===== src/rtl/spi_rx_sync.sv =====
// -----------------------------------------------------------------------------
// spi_rx_sync
//   SPI receive front end running entirely in the system clock domain.
//   The raw SPI lines are synchronised, sclk rising edges are detected by
//   comparing against the previous synchronised value, and MSB-first words
//   are shifted in. Completed words are queued in a small FIFO and offered on
//   a valid/ready interface. sclk is never used as a clock.
//
//   Optional build macro: SPI_RX_STATS_EN adds o_frame_cnt, a wrapping
//   16-bit count of cleanly terminated frames that carried at least one word.
//
// Ports:
//   i_clk        system clock
//   i_rst        synchronous active-high reset
//   i_sclk       SPI serial clock (asynchronous to i_clk)
//   i_mosi       SPI serial data
//   i_cs         SPI chip select, active-low
//   o_rx_data    FIFO head word (meaningful while o_rx_valid=1)
//   o_rx_valid   FIFO non-empty
//   i_rx_ready   consumer accepts o_rx_data this cycle
//   o_overrun    one-cycle pulse: completed word dropped, FIFO full
//   o_frame_err  one-cycle pulse: frame aborted or start bit invalid
//   o_rx_busy    frame in progress
//   o_frame_cnt  clean frame count (only with SPI_RX_STATS_EN)
// -----------------------------------------------------------------------------
module spi_rx_sync #(
  parameter int DATA_W      = 8,
  parameter int FIFO_DEPTH  = 4,
  parameter int SYNC_STAGES = 2,
  parameter int START_BIT   = 1
) (
  input  logic              i_clk,
  input  logic              i_rst,
  input  logic              i_sclk,
  input  logic              i_mosi,
  input  logic              i_cs,
  output logic [DATA_W-1:0] o_rx_data,
  output logic              o_rx_valid,
  input  logic              i_rx_ready,
  output logic              o_overrun,
  output logic              o_frame_err,
  output logic              o_rx_busy
`ifdef SPI_RX_STATS_EN
  ,
  output logic [15:0]       o_frame_cnt
`endif
);

  localparam int PTR_W = $clog2(FIFO_DEPTH);
  localparam int CNT_W = $clog2(DATA_W);
  localparam logic [CNT_W-1:0] LAST_BIT = CNT_W'(DATA_W - 1);

  typedef enum logic [1:0] {
    ST_IDLE    = 2'd0,
    ST_START   = 2'd1,
    ST_SHIFT   = 2'd2,
    ST_WAIT_CS = 2'd3
  } state_t;

  // Synchroniser chains and edge-detect history
  logic [SYNC_STAGES-1:0] r_sclk_sync, r_mosi_sync, r_cs_sync;
  logic                   r_sclk_prev, r_cs_prev;
  logic                   w_s_sclk, w_s_mosi, w_s_cs;
  logic                   w_rise, w_cs_fall;

  // FSM and deserialiser
  state_t                 r_state, w_state_next;
  logic [CNT_W-1:0]       r_bit_cnt;
  logic [DATA_W-1:0]      r_shreg;
  logic                   w_shift_en, w_word_done, w_frame_err;
  logic                   r_wr_req;
  logic [DATA_W-1:0]      r_wr_data;
  logic                   r_frame_err, r_rx_busy;

  // FIFO
  logic [DATA_W-1:0]      r_mem [FIFO_DEPTH];
  logic [PTR_W-1:0]       r_wr_ptr, r_rd_ptr, w_rd_next;
  logic [PTR_W:0]         r_count, w_cnt_after_pop;
  logic                   w_pop, w_full, w_push, w_drop;
  logic                   r_rx_valid, r_overrun;
  logic [DATA_W-1:0]      r_rx_data;

  assign w_s_sclk  = r_sclk_sync[SYNC_STAGES-1];
  assign w_s_mosi  = r_mosi_sync[SYNC_STAGES-1];
  assign w_s_cs    = r_cs_sync[SYNC_STAGES-1];
  // A rising edge coinciding with cs high is discarded so the cs rise wins.
  assign w_rise    = w_s_sclk & ~r_sclk_prev & ~w_s_cs;
  assign w_cs_fall = r_cs_prev & ~w_s_cs;

  // Synchronise the SPI lines and keep one cycle of history for edge detection
  always_ff @(posedge i_clk) begin
    if (i_rst) begin
      r_sclk_sync <= {SYNC_STAGES{1'b0}};
      r_mosi_sync <= {SYNC_STAGES{1'b0}};
      r_cs_sync   <= {SYNC_STAGES{1'b1}};
      r_sclk_prev <= 1'b0;
      r_cs_prev   <= 1'b1;
    end else begin
      r_sclk_sync <= {r_sclk_sync[SYNC_STAGES-2:0], i_sclk};
      r_mosi_sync <= {r_mosi_sync[SYNC_STAGES-2:0], i_mosi};
      r_cs_sync   <= {r_cs_sync[SYNC_STAGES-2:0], i_cs};
      r_sclk_prev <= w_s_sclk;
      r_cs_prev   <= w_s_cs;
    end
  end

  // FSM state register
  always_ff @(posedge i_clk) begin
    if (i_rst) begin
      r_state <= ST_IDLE;
    end else begin
      r_state <= w_state_next;
    end
  end

  // FSM next-state logic
  always_comb begin
    w_state_next = r_state;
    case (r_state)
      ST_IDLE: begin
        if (w_cs_fall) begin
          w_state_next = (START_BIT != 0) ? ST_START : ST_SHIFT;
        end else begin
          w_state_next = ST_IDLE;
        end
      end
      ST_START: begin
        if (w_s_cs) begin
          w_state_next = ST_IDLE;
        end else if (w_rise) begin
          w_state_next = w_s_mosi ? ST_SHIFT : ST_WAIT_CS;
        end else begin
          w_state_next = ST_START;
        end
      end
      ST_SHIFT: begin
        if (w_s_cs) begin
          w_state_next = ST_IDLE;
        end else begin
          w_state_next = ST_SHIFT;
        end
      end
      ST_WAIT_CS: begin
        if (w_s_cs) begin
          w_state_next = ST_IDLE;
        end else begin
          w_state_next = ST_WAIT_CS;
        end
      end
      default: w_state_next = ST_IDLE;
    endcase
  end

  // FSM outputs: shift strobe, word completion and error detection
  always_comb begin
    w_shift_en  = 1'b0;
    w_word_done = 1'b0;
    w_frame_err = 1'b0;
    case (r_state)
      ST_START: begin
        w_frame_err = w_rise & ~w_s_mosi;
      end
      ST_SHIFT: begin
        w_shift_en  = w_rise;
        w_word_done = w_rise & (r_bit_cnt == LAST_BIT);
        w_frame_err = w_s_cs & (r_bit_cnt != {CNT_W{1'b0}});
      end
      default: begin
        w_shift_en  = 1'b0;
        w_word_done = 1'b0;
        w_frame_err = 1'b0;
      end
    endcase
  end

  // Deserialiser, FIFO write request and registered status outputs
  always_ff @(posedge i_clk) begin
    if (i_rst) begin
      r_shreg     <= {DATA_W{1'b0}};
      r_bit_cnt   <= {CNT_W{1'b0}};
      r_wr_req    <= 1'b0;
      r_wr_data   <= {DATA_W{1'b0}};
      r_frame_err <= 1'b0;
      r_rx_busy   <= 1'b0;
    end else begin
      r_frame_err <= w_frame_err;
      r_rx_busy   <= (w_state_next != ST_IDLE);
      r_wr_req    <= w_word_done;
      if (w_word_done) begin
        r_wr_data <= {r_shreg[DATA_W-2:0], w_s_mosi};
      end
      // Leaving or not yet in SHIFT discards any partial word.
      if (w_state_next != ST_SHIFT) begin
        r_shreg   <= {DATA_W{1'b0}};
        r_bit_cnt <= {CNT_W{1'b0}};
      end else if (w_shift_en) begin
        r_shreg   <= {r_shreg[DATA_W-2:0], w_s_mosi};
        r_bit_cnt <= w_word_done ? {CNT_W{1'b0}} : r_bit_cnt + CNT_W'(1);
      end
    end
  end

  assign w_pop           = r_rx_valid & i_rx_ready;
  assign w_full          = (r_count == (PTR_W+1)'(FIFO_DEPTH));
  assign w_push          = r_wr_req & (~w_full | w_pop);
  assign w_drop          = r_wr_req & w_full & ~w_pop;
  assign w_rd_next       = r_rd_ptr + PTR_W'(w_pop);
  // Valid and head data look only at the pop, so a new write becomes visible
  // one cycle after it lands and a popped entry is never presented twice.
  assign w_cnt_after_pop = r_count - (PTR_W+1)'(w_pop);

  // Receive FIFO storage, pointers and registered head/valid/overrun
  always_ff @(posedge i_clk) begin
    if (i_rst) begin
      for (int i = 0; i < FIFO_DEPTH; i++) begin
        r_mem[i] <= {DATA_W{1'b0}};
      end
      r_wr_ptr   <= {PTR_W{1'b0}};
      r_rd_ptr   <= {PTR_W{1'b0}};
      r_count    <= {(PTR_W+1){1'b0}};
      r_rx_valid <= 1'b0;
      r_rx_data  <= {DATA_W{1'b0}};
      r_overrun  <= 1'b0;
    end else begin
      if (w_push) begin
        r_mem[r_wr_ptr] <= r_wr_data;
        r_wr_ptr        <= r_wr_ptr + PTR_W'(1);
      end
      r_rd_ptr   <= w_rd_next;
      r_count    <= r_count + (PTR_W+1)'(w_push) - (PTR_W+1)'(w_pop);
      r_rx_valid <= (w_cnt_after_pop != {(PTR_W+1){1'b0}});
      r_rx_data  <= r_mem[w_rd_next];
      r_overrun  <= w_drop;
    end
  end

  assign o_rx_data   = r_rx_data;
  assign o_rx_valid  = r_rx_valid;
  assign o_overrun   = r_overrun;
  assign o_frame_err = r_frame_err;
  assign o_rx_busy   = r_rx_busy;

`ifdef SPI_RX_STATS_EN
  logic        r_word_seen;
  logic        w_clean_end;
  logic [15:0] r_frame_cnt;

  assign w_clean_end = (r_state == ST_SHIFT) & w_s_cs &
                       (r_bit_cnt == {CNT_W{1'b0}}) & r_word_seen;

  // Track whether the current frame delivered a word and count clean frame ends
  always_ff @(posedge i_clk) begin
    if (i_rst) begin
      r_word_seen <= 1'b0;
      r_frame_cnt <= 16'd0;
    end else begin
      if (w_state_next == ST_IDLE) begin
        r_word_seen <= 1'b0;
      end else if (w_word_done) begin
        r_word_seen <= 1'b1;
      end
      if (w_clean_end) begin
        r_frame_cnt <= r_frame_cnt + 16'd1;
      end
    end
  end

  assign o_frame_cnt = r_frame_cnt;
`endif

endmodule


===== config.mk =====
export PLATFORM = ihp-sg13g2
export DESIGN_NAME = spi_rx_sync
export DESIGN_NICKNAME = d
export VERILOG_FILES = /design/src/rtl/spi_rx_sync.sv
export SDC_FILE = /design/constraint.sdc
export NUM_CORES = 1
export LEC_CHECK = 0
export ABC_AREA = 1
export BUFFER_PORTS_ARGS = -buffer_cell sg13g2_buf_2
export CAP_MARGIN = 30
export CORE_AREA = 18 18 106 195
export DETAILED_ROUTE_END_ITERATION = 10
export DIE_AREA = 0 0 124 213
export GPL_ROUTABILITY_DRIVEN = 0
export REMOVE_ABC_BUFFERS = 1
export SLEW_MARGIN = 25
export SYNTH_ARGS = -nofsm -noshare
export SYNTH_HDL_FRONTEND = slang
export SYNTH_SLANG_ARGS = --single-unit

===== constraint.sdc =====
create_clock -name i_clk -period 2.75 [get_ports i_clk]
set_input_delay 0.1375 -clock i_clk [delete_from_list [all_inputs] [get_ports i_clk]]
set_output_delay 0.1375 -clock i_clk [all_outputs]
set_load 0.005 [all_outputs]

### Word-level counts from Yosys, hierarchy flattened

Memories as Yosys holds them, arrays and structs flattened. A register that Yosys moved wholly into a read port is not among the register bits.
Cells that the tools add are included.

| word-level totals | value |
|---|---|
| flip-flop bits (word level) | 40 |
| latch bits | 0 |
| RAM bits | 32 |
| bits in read-only memories | 0 |
| input port bits | 6 |
| output and inout port bits | 12 |
| word-level logic and storage cells | 71 |
| memories kept | 1 |

Memories:

| memory | depth | width | read ports | clocked after memory_dff | write ports | RTL line | RTL |
|---|---|---|---|---|---|---|---|
| r_mem | 4 | 8 | 1 | 1 | 4 | 76 | `logic [DATA_W-1:0] r_mem [FIFO_DEPTH];` |

| cells by class | value |
|---|---|
| add/subtract/negate cells | 6 |
| multiply operators | 0 |
| divide/modulo/power cells | 0 |
| $lt $le $gt $ge | 0 |
| eq/ne operators | 6 |
| shift-type cells | 0 |
| multiplexer cells | 19 |
| bitwise gates (word level) | 16 |
| reduce and logical (&&, ||, !) cells | 6 |

Operator list:

| operator | count |
|---|---|
| 1-bit bitwise AND | 10 |
| 1-bit 2-to-1 mux | 10 |
| 2-bit 2-to-1 mux | 5 |
| 8-bit 2-to-1 mux | 1 |
| 2-bit one-hot mux with 4 select lines | 1 |
| 8-bit OR reduction | 1 |
| 3-bit == test, second input constant | 2 |
| 3-bit nonzero test | 2 |
| 3-bit by 1-bit subtractor with 3-bit output | 2 |
| 1-bit NOT | 5 |
| 2-bit == test, second input constant | 2 |
| 3-bit by 1-bit adder with 3-bit output | 1 |
| 3-bit by 1-bit adder with 3-bit output, second input constant | 1 |
| 3-bit 2-to-1 mux | 1 |
| 2-bit by 1-bit adder with 2-bit output | 1 |
| 2-bit by 1-bit adder with 2-bit output, second input constant | 1 |
| 2-bit by 1-bit == test with 1-bit output, second input constant | 1 |
| 2-bit zero test | 1 |
| 2-bit inequality test, second input constant | 1 |
| 1-bit one-hot mux with 2 select lines | 1 |
| 2-bit nonzero test | 1 |
| 2-bit OR reduction | 1 |
| 1-bit OR | 1 |

### Longest topological paths before layout

Gate-level depths: netlist of the first run.

| depth | value |
|---|---|
| word-level depth | 9 |
| gate-level depth with buffers | 10 |

### Worst setup path before layout of the first run

Ideal clock, no wire load.

| timing path | value |
|---|---|
| path type | flip-flop to flip-flop |
| start point | register r_cs_sync[1] |
| end point | register r_wr_data[4] |
| setup time | 122 ps |
| arrival time | 953 ps |
| path slack | 1675 ps |
| stages on the path, launching flop included | 10 |
| buffers on the path | 2 |
| clock period less this slack | 1075 ps |
| path through | dfrbpq_1 -> nor3_2 -> nand2_2 -> nor3_2 -> and2_1 -> buf_8 -> inv_8 -> buf_16 -> o21ai_1 -> a21oi_1 |

| on the way | value |
|---|---|
| longest elaborated chain between the ends | 4 |

Ends and longest elaborated chain:

| item | RTL line | RTL |
|---|---|---|
| start: declaration | 61 | `logic [SYNC_STAGES-1:0] r_sclk_sync, r_mosi_sync, r_cs_sync;` |
| start signal: assignment | 95 | `r_cs_sync <= {SYNC_STAGES{1'b1}};` |
| start signal: assignment | 101 | `r_cs_sync <= {r_cs_sync[SYNC_STAGES-2:0], i_cs};` |
| 1-bit NOT | 87 | `assign w_rise = w_s_sclk & ~r_sclk_prev & ~w_s_cs;` |
| 1-bit bitwise AND | 87 |  |
| 1-bit bitwise AND | 165 | `w_word_done = w_rise & (r_bit_cnt == LAST_BIT);` |
| 1-bit 2-to-1 mux | 159 | `case (r_state)` |
| end signal: assignment | 182 | `r_wr_data <= {DATA_W{1'b0}};` |
| end signal: assignment | 190 | `r_wr_data <= {r_shreg[DATA_W-2:0], w_s_mosi};` |
| end: declaration | 72 | `logic [DATA_W-1:0] r_wr_data;` |

No other way between the ends.
A chain may end at the register's enable or synchronous reset.

### Worst setup path in the final report of the first run

| timing path | value |
|---|---|
| start point | register r_cs_sync[1] |
| end point | register r_wr_data[6] |

The elaborated chain is that of the path after synthesis.

==> run summary, run 1 <==
status = finished, violations left
failing checks = fanout limit
Setup TNS Final = 0 ps
# hold bufs at CTS = 4
max incr delay on CP = 240 ps
maximum clock path buffer count = 2
WP buf/inv = 2
clk root buf = buf_8
io pins = 18
Pre-antenna DRT Iters = 4
fin. max-slew vios = 0
RSZ-0062 raised after global routing = no
ys flop type = dfrbpq_1
grt Metal4 use = 0%
part of the power in registers = 53.6%
Seq. cell area = 0.00392 mm2
relative slew slack = 90.0%
CTS tree = done
Worst Setup End Kind = flop
vias in the first global route = 2,420
Syn. warnings = 1
# diodes = 0
crit path time final = 1340 ps
Worst-Margin Slew = 252 ps
Clk Latency, worst-skew pair = 290 ps
global route overflow = 0
Gate power share = 7.0%
flop2flop setup slack = 1410 ps
power per cell area = 392 mW/mm2
Post-Route WL = 9.48 mm
post-cts sizing count = 0
final setup fails = 0
Core Rows = 46
share of cells above drive strength 1 = 9.66%
Post-DRT Antenna Nets = 0
worst hold path type = in -> reg
largest net degree at the start of global routing = 17
CTS Buf Count = 17
fmax = 746 MHz
WHS Endpoint = r_sclk_sync[0]$_SDFF_PP0_
post-layout util = 52.1%
Internal = 2.60 mW
type of origin of the critical path = flop
worst clock skew = 3.46 ps
vias per cell = 5.13
crit path kind = reg -> reg
largest family of logic cells by synthesized area = compound AO/OA/AOI/OAI gates
Synth-to-Final Area Change = 23.7%
mux contribution to synthesized area = 0%
Most common cell on crit path = nor3_2
Tot GR Track Use = 5.40%
hold-critical path depth = 2
Die Ht = 213 um
hpwl dp = 7.47 mm
clk slew on worst S/H paths = 30 ps
area of the mapped netlist = 0.00640 mm2
xor/xnor share of the synthesized area = 0.908%
H-tree depth = 4
Simple-Gate Fraction of Synth Area = 15.0%
worst path arrival time = 1510 ps
P_leak = 492 nW
WP data required = 2920 ps
Synth Instances = 373
final worst slack = 1410 ps
# Post-CTS Setup Buffers = 0
cells along the critical path = nor3_2 -> nand2_2 -> nor3_2 -> and2_1 -> inv_8 -> buf_1 -> o21ai_1 -> a21oi_1
Seq cells post-synth = 80
Die Area = 0.0264 mm2
Fill cells = 880
final net count = 505
Metal2 usage = 17.2%
first-pass GRT wire length = 15.4 mm
worst hold margin = 15.1 ps
VDD IR max = 6400 uV
Worst R2R End = r_wr_data[6]$_SDFFE_PP0P_
clock sinks = 80
via count = 2,551
final hold vios = 0
register area share after synthesis = 61.3%
Switching Fraction = 16.0%
CP delay by family, top = simple AND/OR/NAND/NOR gates
Compound-Gate Fraction of Synth Area = 15.1%
slowest cell on the critical path = and2_1
tap cell count = 0
Clk pwr share = 39.4%
max-fanout violation count = 1
Initial Utilization = 42.1%
Tcrit/Tclk final = 48.8%
Metal3 Use GR = 5.95%
WL per Instance = 19.1 um
initial antenna violation count = 0
Most Used Layer, Global Route = Metal2
core area = 0.0152 mm2
worst hold start = i_rst
R2R depth = 8
DR iter-0 viols = 149
Syn Area/Cell = 17.2 um2
Placement Setup Slack = 1300 ps
Port Buffers = 17
Multi-input gate area = 0.00199 mm2
Crit path depth = 8
Reg-to-Reg Start = r_cs_sync[1]$_SDFF_PP1_
Net Sw Power = 0.497 mW
width of the die = 124 um
worst-path fanout max = 8
Tot Pwr = 3.10 mW
Max Cap Viol = 0
# DRC = 0
post-synthesis cell type count = 25
==> layout by cell type, fill, tap and decap left out, drive strengths merged <==
cell type    Yosys  final
a21oi           44     44
buf             14     55
nand3           15     15
and2             1      1
nor3             8      8
dfrbpq          80     80
nor2            24     24
nand3b           1      1
tiehi            1     80
nor2b            6      6
nand2b           7      7
inv             52     52
nand2           54     54
o21ai           60     60
xor2             1      1
xnor2            3      3
dlygate4sd3      0      4
a21o             2      2
==> worst max path at each step <==
stage / startpoint / endpoint
global placement: i_rst / r_mem[2][6]$_SDFFCE_PN0P_
floorplan: o_rx_valid$_SDFF_PP0_ / r_mem[2][7]$_SDFFCE_PN0P_
global route: r_count[2]$_SDFF_PP0_ / r_mem[2][2]$_SDFFCE_PN0P_
CTS: r_cs_sync[1]$_SDFF_PP1_ / r_wr_data[6]$_SDFFE_PP0P_
finish: r_cs_sync[1]$_SDFF_PP1_ / r_wr_data[6]$_SDFFE_PP0P_
detailed placement: i_rst / r_mem[2][2]$_SDFFCE_PN0P_
==> power groups by stage <==
stage	registers, mW	clock network (mW)	logic [mW]
floorplan	1.68	0	0.135
global placement	1.68	0	0.210
detailed placement	1.68	0	0.213
CTS	1.66	1.25	0.218
global route	1.66	1.28	0.252
finish	1.66	1.22	0.217
==> worst reg2reg max path, stage delays in order (launching register included) <==
cell	delay, ps
dfrbpq_1	210
nor3_2	140
nand2_2	90
nor3_2	120
and2_1	240
inv_8	60
buf_1	140
o21ai_1	160
a21oi_1	60
==> routing by layer <==
metal	up-vias	wire length [um]
Metal5	-	0
Metal4	0	640
Metal3	88	2800
Metal2	1014	6050
Metal1	1449	-
==> layout make-up <==
class	instances	area share, %
Clock buffer	17	9.47
Inverter	52	3.81
Multi-Input combinational cell	226	25.1
Sequential cell	80	49.5
Tie cell	80	7.34
Timing Repair Buffer	42	4.70
==> registers in the layout, indices dropped and copies added (netlist names) <==
register     flops
o_rx_busy        1
o_rx_data        8
r_mem           32
r_state          2
r_shreg          7
o_frame_err      1
r_wr_ptr         2
r_mosi_sync      2
r_sclk_sync      2
o_overrun        1
r_cs_sync        2
r_rd_ptr         2
o_rx_valid       1
r_bit_cnt        3
r_sclk_prev      1
r_wr_data        8
r_wr_req         1
r_count          3
r_cs_prev        1
==> kinds of logic after synthesis <==
logic type	after synthesis
AND/OR/NAND/NOR	116
other	1
buffers and inverters	66
XOR/XNOR	4
flip-flops	80
AO/OA/AOI/OAI	106
==> cells in the mapped netlist (2+ instances only) <==
library cell / instances / area, um2
nor2b_1: 6 / 54.4
nand3_1: 15 / 136
nand2_2: 4 / 43.5
nor2_2: 3 / 32.7
nor3_1: 5 / 45.4
nor3_2: 3 / 49.0
nand2b_1: 7 / 63.5
inv_1: 48 / 261
a21o_1: 2 / 25.4
nor2_1: 21 / 152
o21ai_1: 60 / 544
nand2_1: 50 / 363
inv_2: 3 / 21.8
xnor2_1: 3 / 43.5
buf_1: 6 / 43.5
a21oi_1: 44 / 399
dfrbpq_1: 80 / 3920
buf_2: 5 / 45.4
buf_8: 2 / 47.2
==> metrics by stage <==
| stage | cell area [um2] | cells |
|---|---|---|
| 5_1_grt | 7910 | 497 |
| 3_3_place_gp | 7100 | 476 |
| 2_1_floorplan | 6790 | 438 |
| 4_1_cts | 7910 | 497 |
| 3_5_place_dp | 7100 | 476 |
| 6_report | 7910 | 497 |
(Power assumes the default switching activity.)
==> run 2: changes to the inputs <==
==> constraint.sdc (replaced) <==
create_clock -name i_clk -period 1.1 [get_ports i_clk]
set_input_delay 0.055 -clock i_clk [delete_from_list [all_inputs] [get_ports i_clk]]
set_output_delay 0.055 -clock i_clk [all_outputs]
set_load 0.005 [all_outputs]
==> run summary, run 2 (synthesis gave the netlist of run 1 again) <==
fin. max-slew vios = 0 (unchanged)
failing checks = hold timing, fanout limit, setup timing
io pins = 18 (unchanged)
Reg-to-Reg Start = r_sclk_sync[1]$_SDFF_PP0_
WP data required = 1260 ps (-1660 ps)
clock sinks = 80 (unchanged)
Synth-to-Final Area Change = 33.0%
Largest register FFs = 32 (unchanged)
WL per Instance = 20.0 um (+4.8%)
CTS Buf Count = 17 (unchanged)
Clk pwr share = 38.8% (-0.6 points)
worst-path fanout max = 3 (-5)
commonest non-fill, non-tap cell in the layout = tiehi
max-fanout violation count = 1 (unchanged)
Die Area = 0.0264 mm2 (unchanged)
# diodes = 0 (unchanged)
routed wl Metal4 = 788 um (+23%)
cells along the critical path = inv_2 -> nor3_2 -> nand3_1 -> o21ai_1 -> nand2_1 -> inv_1 -> nand2_2 -> buf_2 -> nor3_2
power per cell area = 929 mW/mm2 (+140%)
CTS tree = done
Clk Latency, worst-skew pair = 300 ps (about the same)
Initial Utilization = 42.1% (unchanged)
Gate power share = 8.8% (+1.8 points)
slowest cell on the critical path = dfrbpq_1
clk slew on worst S/H paths = 30 ps (about the same)
Net Sw Power = 1.29 mW (+160%)
final worst slack = -16.6 ps (-1430 ps)
Switching Fraction = 16.4% (+0.33 points)
Internal = 6.61 mW (+150%)
Top reg by flops = r_mem
most frequent cells in the layout = tiehi (80), dfrbpq_1 (79), o21ai_1 (60)
worst hold margin = -1.89 ps (-17.0 ps)
CP delay by family, top = simple AND/OR/NAND/NOR gates
Tot GR Track Use = 5.76% (+0.36 points)
WP buf/inv = 3 (+1)
hold-critical path depth = 2 (unchanged)
Die Ht = 213 um (unchanged)
global route overflow = 0 (unchanged)
hpwl dp = 8.04 mm (+7.7%)
Post-DRT Antenna Nets = 0 (unchanged)
Worst-Margin Slew = 216 ps (-36.1 ps)
Max Cap Viol = 0 (unchanged)
first-pass GRT wire length = 16.5 mm (+7.3%)
part of the power in registers = 52.4% (-1.2 points)
Tcrit/Tclk final = 102% (+53 points)
WHS Endpoint = r_wr_req$_SDFF_PP0_
Placement Setup Slack = -88.9 ps (-1390 ps)
Multi-input gate area = 0.00210 mm2 (+5.6%)
Worst Setup End Kind = flop
VDD IR max = 7950 uV (+24%)
largest net degree at the start of global routing = 17 (unchanged)
maximum clock path buffer count = 2 (unchanged)
final setup fails = 2 (+2)
max incr delay on CP = 180 ps (-60 ps)
vias per cell = 5.12 (-0.31%)
final net count = 538 (+6.5%)
R2R depth = 9 (+1)
tap cell count = 0 (unchanged)
share of cells above drive strength 1 = 19.8% (+10 points)
status = finished, violations left
type of origin of the critical path = flop
post-route cell area = 0.00851 mm2 (+7.6%)
flop2flop setup slack = -20 ps (-1430 ps)
Worst R2R End = r_bit_cnt[0]$_SDFFE_PP0P_
worst clock skew = 8.44 ps (+4.98 ps)
Core Rows = 46 (unchanged)
P_leak = 460 nW (-6.6%)
fmax = 896 MHz (+20%)
initial antenna violation count = 0 (unchanged)
clk root buf = buf_8
worst hold path type = in -> reg
vias in the first global route = 2,581 (+6.7%)
worst path arrival time = 1280 ps (-230 ps)
DRT Metal2 WL = 6.64 mm (+9.9%)
final hold vios = 1 (+1)
Pre-antenna DRT Iters = 4 (unchanged)
crit path kind = reg -> reg
RSZ-0062 raised after global routing = yes
Placed Area = 0.00734 mm2 (+3.4%)
core area = 0.0152 mm2 (unchanged)
wire length on Metal3 = 3.17 mm (+13%)
worst hold start = i_rst
Fill cells = 872 (-0.91%)
width of the die = 124 um (unchanged)
Setup TNS Final = -18.0 ps (-18.0 ps)
H-tree depth = 4 (unchanged)
crit path time final = 1120 ps (-225 ps)
relative slew slack = 91.4% (+1.4 points)
# DRC = 0 (unchanged)
Seq. cell area = 0.00392 mm2 (about the same)
Port Buffers = 17 (unchanged)
DR iter-0 viols = 205 (+38%)
Post-Route WL = 10.6 mm (+12%)
via count = 2,712 (+6.3%)
Most common cell on crit path = nor3_2
run 2: cell count changes in the layout (fill, tap and decap cells not counted), moves of 5 or more:
cell	change
buf_1	+9
nand2_2	+10
a21oi_1	-5
buf_8	+9
buf_2	+10
a21oi_2	+5
nor2_1	-8
nand2_1	-10
buf_4	+5
nor2_2	+8
run 2: worst max path at each step:
stage | endpoint | depth (start not counted) | startpoint | slack [ps]
global route | r_shreg[2]$_SDFFE_PP0P_ | 9 | r_sclk_sync[1]$_SDFF_PP0_ | -80
floorplan | r_mem[2][7]$_SDFFCE_PN0P_ | 6 | o_rx_valid$_SDFF_PP0_ | -60
CTS | o_rx_data[4]$_SDFF_PP0_ | 8 | o_rx_valid$_SDFF_PP0_ | 1
global placement | r_mem[2][1]$_SDFFCE_PN0P_ | 8 | o_rx_valid$_SDFF_PP0_ | -30
detailed placement | r_mem[2][1]$_SDFFCE_PN0P_ | 8 | o_rx_valid$_SDFF_PP0_ | -90
finish | r_bit_cnt[0]$_SDFFE_PP0P_ | 9 | r_sclk_sync[1]$_SDFF_PP0_ | -20
run 2: routing by layer:
layer	GRT usage, %	part of all wire (%)	vias up
Metal1	-	-	1511
Metal4	0.142	7.4	0
Metal3	6.34	30	82
Metal2	18.2	63	1119
Metal5	0	0	-
run 2: power groups by stage:
stage	logic, mW	clock network (mW)	registers [mW]
after floorplan	0.337	0	4.19
after global placement	0.627	0	4.17
after detailed placement	0.644	0	4.18
after CTS	0.656	3.14	4.14
after global routing	0.783	3.24	4.15
final	0.696	3.07	4.15
run 2: layout make-up:
type,count,area share [%]
inverters,52,3.75
clock buffers,17,8.80
tie cells,80,6.82
repair buffers,75,9.89
flip-flops and latches,80,46.1
multi-input cells,226,24.7
run 2: timing repair:
item / 4_1_cts / 5_1_grt
setup buffers: 2 / 13
endpoints found under the hold margin: 3 / 0
resized for setup: 7 / 44
pin swaps: 2 / 20
hold buffers: 3 / 0
endpoints found under the setup margin: 22 / 55
run 2: stage by stage:
step	power, mW	utilization [%]	instances
2_1_floorplan	4.53	-	438
3_3_place_gp	4.80	48.3	495
3_5_place_dp	4.82	48.3	495
4_1_cts	7.93	53.8	517
5_1_grt	8.17	56.0	530
6_report	7.91	56.0	530
==> run 3: changes to the inputs <==
--- a/config.mk
+++ b/config.mk
@@ -5,12 +5,11 @@
 export SDC_FILE = /design/constraint.sdc
 export NUM_CORES = 1
 export LEC_CHECK = 0
-export ABC_AREA = 1
-export BUFFER_PORTS_ARGS = -buffer_cell sg13g2_buf_2
 export CAP_MARGIN = 30
-export CORE_AREA = 18 18 106 195
+export CORE_AREA = 18 18 110 203
 export DETAILED_ROUTE_END_ITERATION = 10
-export DIE_AREA = 0 0 124 213
+export DIE_AREA = 0 0 128 221
+export DONT_BUFFER_PORTS = 1
 export GPL_ROUTABILITY_DRIVEN = 0
 export REMOVE_ABC_BUFFERS = 1
 export SLEW_MARGIN = 25
==> constraint.sdc (replaced) <==
create_clock -name i_clk -period 1.25 [get_ports i_clk]
set_input_delay 0.0625 -clock i_clk [delete_from_list [all_inputs] [get_ports i_clk]]
set_output_delay 0.0625 -clock i_clk [all_outputs]
set_load 0.005 [all_outputs]
==> run summary, run 3 <==
Pre-antenna DRT Iters = 4 (unchanged)
Synth-to-Final Area Change = 23.0%
clk slew on worst S/H paths = 30 ps (about the same)
CTS tree = done
cells along the critical path = and2_1 -> buf_2 -> xnor2_1 -> a21oi_1 -> dlygate4sd3_1
worst-path fanout max = 5 (+2)
WP data required = 1430 ps (+170 ps)
Initial Utilization = 42.2% (+0.074 points)
Port Buffers = 0 (-17)
via count = 2,809 (+3.6%)
post-synthesis cell type count = 33 (+32%)
RSZ-0062 raised after global routing = no
power per cell area = 752 mW/mm2 (-19%)
vias in the first global route = 2,858 (+11%)
slowest cell on the critical path = dlygate4sd3_1
Top reg by flops = r_mem
most frequent cells in the layout = dfrbpq_1 (80), tiehi (80), nand3_1 (43)
top cell type's share of synthesized area = 55.8% (-5.4 points)
crit path time final = 1190 ps (+71.3 ps)
Tot Pwr = 6.49 mW (-18%)
Crit path depth = 5 (-4)
post-layout util = 51.9% (-4.1 points)
worst clock skew = 8.44 ps (+0.00364 ps)
Tot GR Track Use = 5.97% (+0.21 points)
largest net degree at the start of global routing = 70 (+53)
type of origin of the critical path = flop
area of the mapped netlist = 0.00702 mm2 (+9.7%)
Max Cap Viol = 0 (unchanged)
share of cells above drive strength 1 = 13.8% (-6.0 points)
max-fanout violation count = 2 (+1)
VDD IR max = 10,800 uV (+36%)
Syn. warnings = 1 (unchanged)
Post-DRT Antenna Nets = 0 (unchanged)
Net Sw Power = 0.948 mW (-27%)
initial antenna violation count = 0 (unchanged)
dpl cells = 446 (-9.9%)
fin. max-slew vios = 0 (unchanged)
Internal = 5.54 mW (-16%)
tap cell count = 0 (unchanged)
# DRC = 0 (unchanged)
Placed Area = 0.00756 mm2 (+3.1%)
flop2flop setup slack = 60 ps (+80 ps)
Worst R2R End = o_rx_valid$_SDFF_PP0_
Clk Latency, worst-skew pair = 300 ps (about the same)
hpwl dp = 8.01 mm (-0.38%)
Die Ht = 221 um (+3.8%)
Commonest cells post-synth = dfrbpq_1 (80), nand3_1 (43), o21ai_1 (34)
R2R depth = 5 (-4)
CP startpoint = o_rx_valid$_SDFF_PP0_
Syn Area/Cell = 19.2 um2 (+12%)
part of the power in registers = 54.1% (+1.7 points)
final hold vios = 0 (-1)
dominant cell by count in the synthesized netlist = dfrbpq_1
worst hold path type = in -> reg
Die Area = 0.0283 mm2 (+7.1%)
Final Non-Filler Cells = 479 (-9.6%)
# diodes = 0 (unchanged)
synth top area cells = dfrbpq_1 (56%), a21oi_2 (5.8%), nand3_1 (5.6%)
failing checks = fanout limit
Tcrit/Tclk final = 95.0% (-6.5 points)
final setup fails = 0 (-2)
vias per cell = 5.86 (+15%)
clk root buf = buf_8
Gate power share = 4.2% (-4.6 points)
register area share after synthesis = 55.8% (-5.4 points)
global route overflow = 0 (unchanged)
Seq cells post-synth = 80 (unchanged)
Reg-to-Reg Start = o_rx_valid$_SDFF_PP0_
H-tree depth = 4 (unchanged)
worst hold margin = 65.9 ps (+67.8 ps)
WP buf/inv = 2 (-1)
core area = 0.0166 mm2 (+9.5%)
Switching Fraction = 14.6% (-1.8 points)
DR iter-0 viols = 148 (-28%)
width of the die = 128 um (+3.2%)
CTS Buf Count = 17 (unchanged)
Core Rows = 48 (+4.3%)
Yosys top cell by area = dfrbpq_1
io pins = 18 (unchanged)
ys flop type = dfrbpq_1
Largest register FFs = 32 (unchanged)
Post-Route WL = 11.2 mm (+6.1%)
status = finished, violations left
final net count = 487 (-9.5%)
post-route cell area = 0.00863 mm2 (+1.4%)
max incr delay on CP = 380 ps (+200 ps)
relative slew slack = 91.0% (-0.40 points)
WL per Instance = 23.5 um (+17%)
Worst Setup End Kind = flop
worst path arrival time = 1370 ps (+90 ps)
P_leak = 551 nW (+20%)
fmax = 842 MHz (-6.0%)
CP delay by family, top = buffers and inverters
crit path kind = reg -> reg
first-pass GRT wire length = 18.4 mm (+11%)
hold-critical path depth = 3 (+1)
Clk pwr share = 41.7% (+2.9 points)
Synth Instances = 366 (-1.9%)
maximum clock path buffer count = 2 (unchanged)
Worst-Margin Slew = 226 ps (+10.1 ps)
clock sinks = 80 (unchanged)
end of the critical path = o_rx_valid$_SDFF_PP0_
[run 3: power by group through the flow]
stage | clock network, mW | registers, mW | logic (mW)
CTS | 2.76 | 3.51 | 0.236
floorplan | 0 | 3.54 | 0.168
global placement | 0 | 3.54 | 0.212
finish | 2.70 | 3.51 | 0.275
detailed placement | 0 | 3.54 | 0.214
global route | 2.84 | 3.51 | 0.298
[run 3: how the worst min path moves through the flow]
stage / startpoint / endpoint
3_3_place_gp: i_sclk / r_sclk_sync[0]$_SDFF_PP0_
2_1_floorplan: i_rst / r_mem[0][0]$_SDFFCE_PN0P_
4_1_cts: i_rst / r_mem[1][0]$_SDFFCE_PN0P_
6_report: i_rst / r_state[1]$_SDFF_PP0_
3_5_place_dp: i_rst / r_sclk_prev$_SDFF_PP0_
5_1_grt: i_rst / r_bit_cnt[1]$_SDFFE_PP0P_
[run 3: through the flow]
| step | setup TNS (ps) | setup slack [ps] |
|---|---|---|
| 3_3_place_gp | 0 | 94.6 |
| 6_report | 0 | 62.1 |
| 4_1_cts | 0 | 17.1 |
| 3_5_place_dp | 0 | 68.3 |
| 5_1_grt | 0 | 6.35 |
| 2_1_floorplan | -11340 | -295 |
[run 3: logic make-up (layout without fill, tap and decap cells)]
group	count (synthesis)	count (layout)	synth area share [%]
other	1	80	0.103
buffers and inverters	45	79	5.38
xor gates and xnor gates	7	7	1.45
muxes	15	15	5.87
AOI/OAI and AO/OA	85	85	13.4
and+or+nand+nor	133	133	17.9
DFF	80	80	55.8
[run 3: layer usage]
metal   routed length, um  GRT usage (%)  vias to the layer above
Metal5                  0              0                        -
Metal1                  -              -                     1507
Metal4                216         0.0493                        0
Metal2               7360           18.0                     1256
Metal3               3670           7.07                       46
[run 3: repair_timing]
| item | CTS | global route |
|---|---|---|
| setup buffers | 0 | 0 |
| setup endpoints to repair | 0 | 5 |
| hold buffers | 14 | 2 |
| resized for setup | 0 | 4 |
| endpoints found under the hold margin | 67 | 56 |
[run 3: area by class of cell]
type	instances	area [um2]
Inverter	16	88.9
Sequential cell	80	3920
Clock buffer	17	749
Fill cell	919	8000
Multi-Input combinational cell	240	2740
Timing Repair Buffer	46	559
Tie cell	80	581
[run 3: worst reg2reg max path: stages (launching register included)]
cell	delay (ps)
dfrbpq_1	210
and2_1	160
buf_2	140
xnor2_1	100
a21oi_1	80
dlygate4sd3_1	380
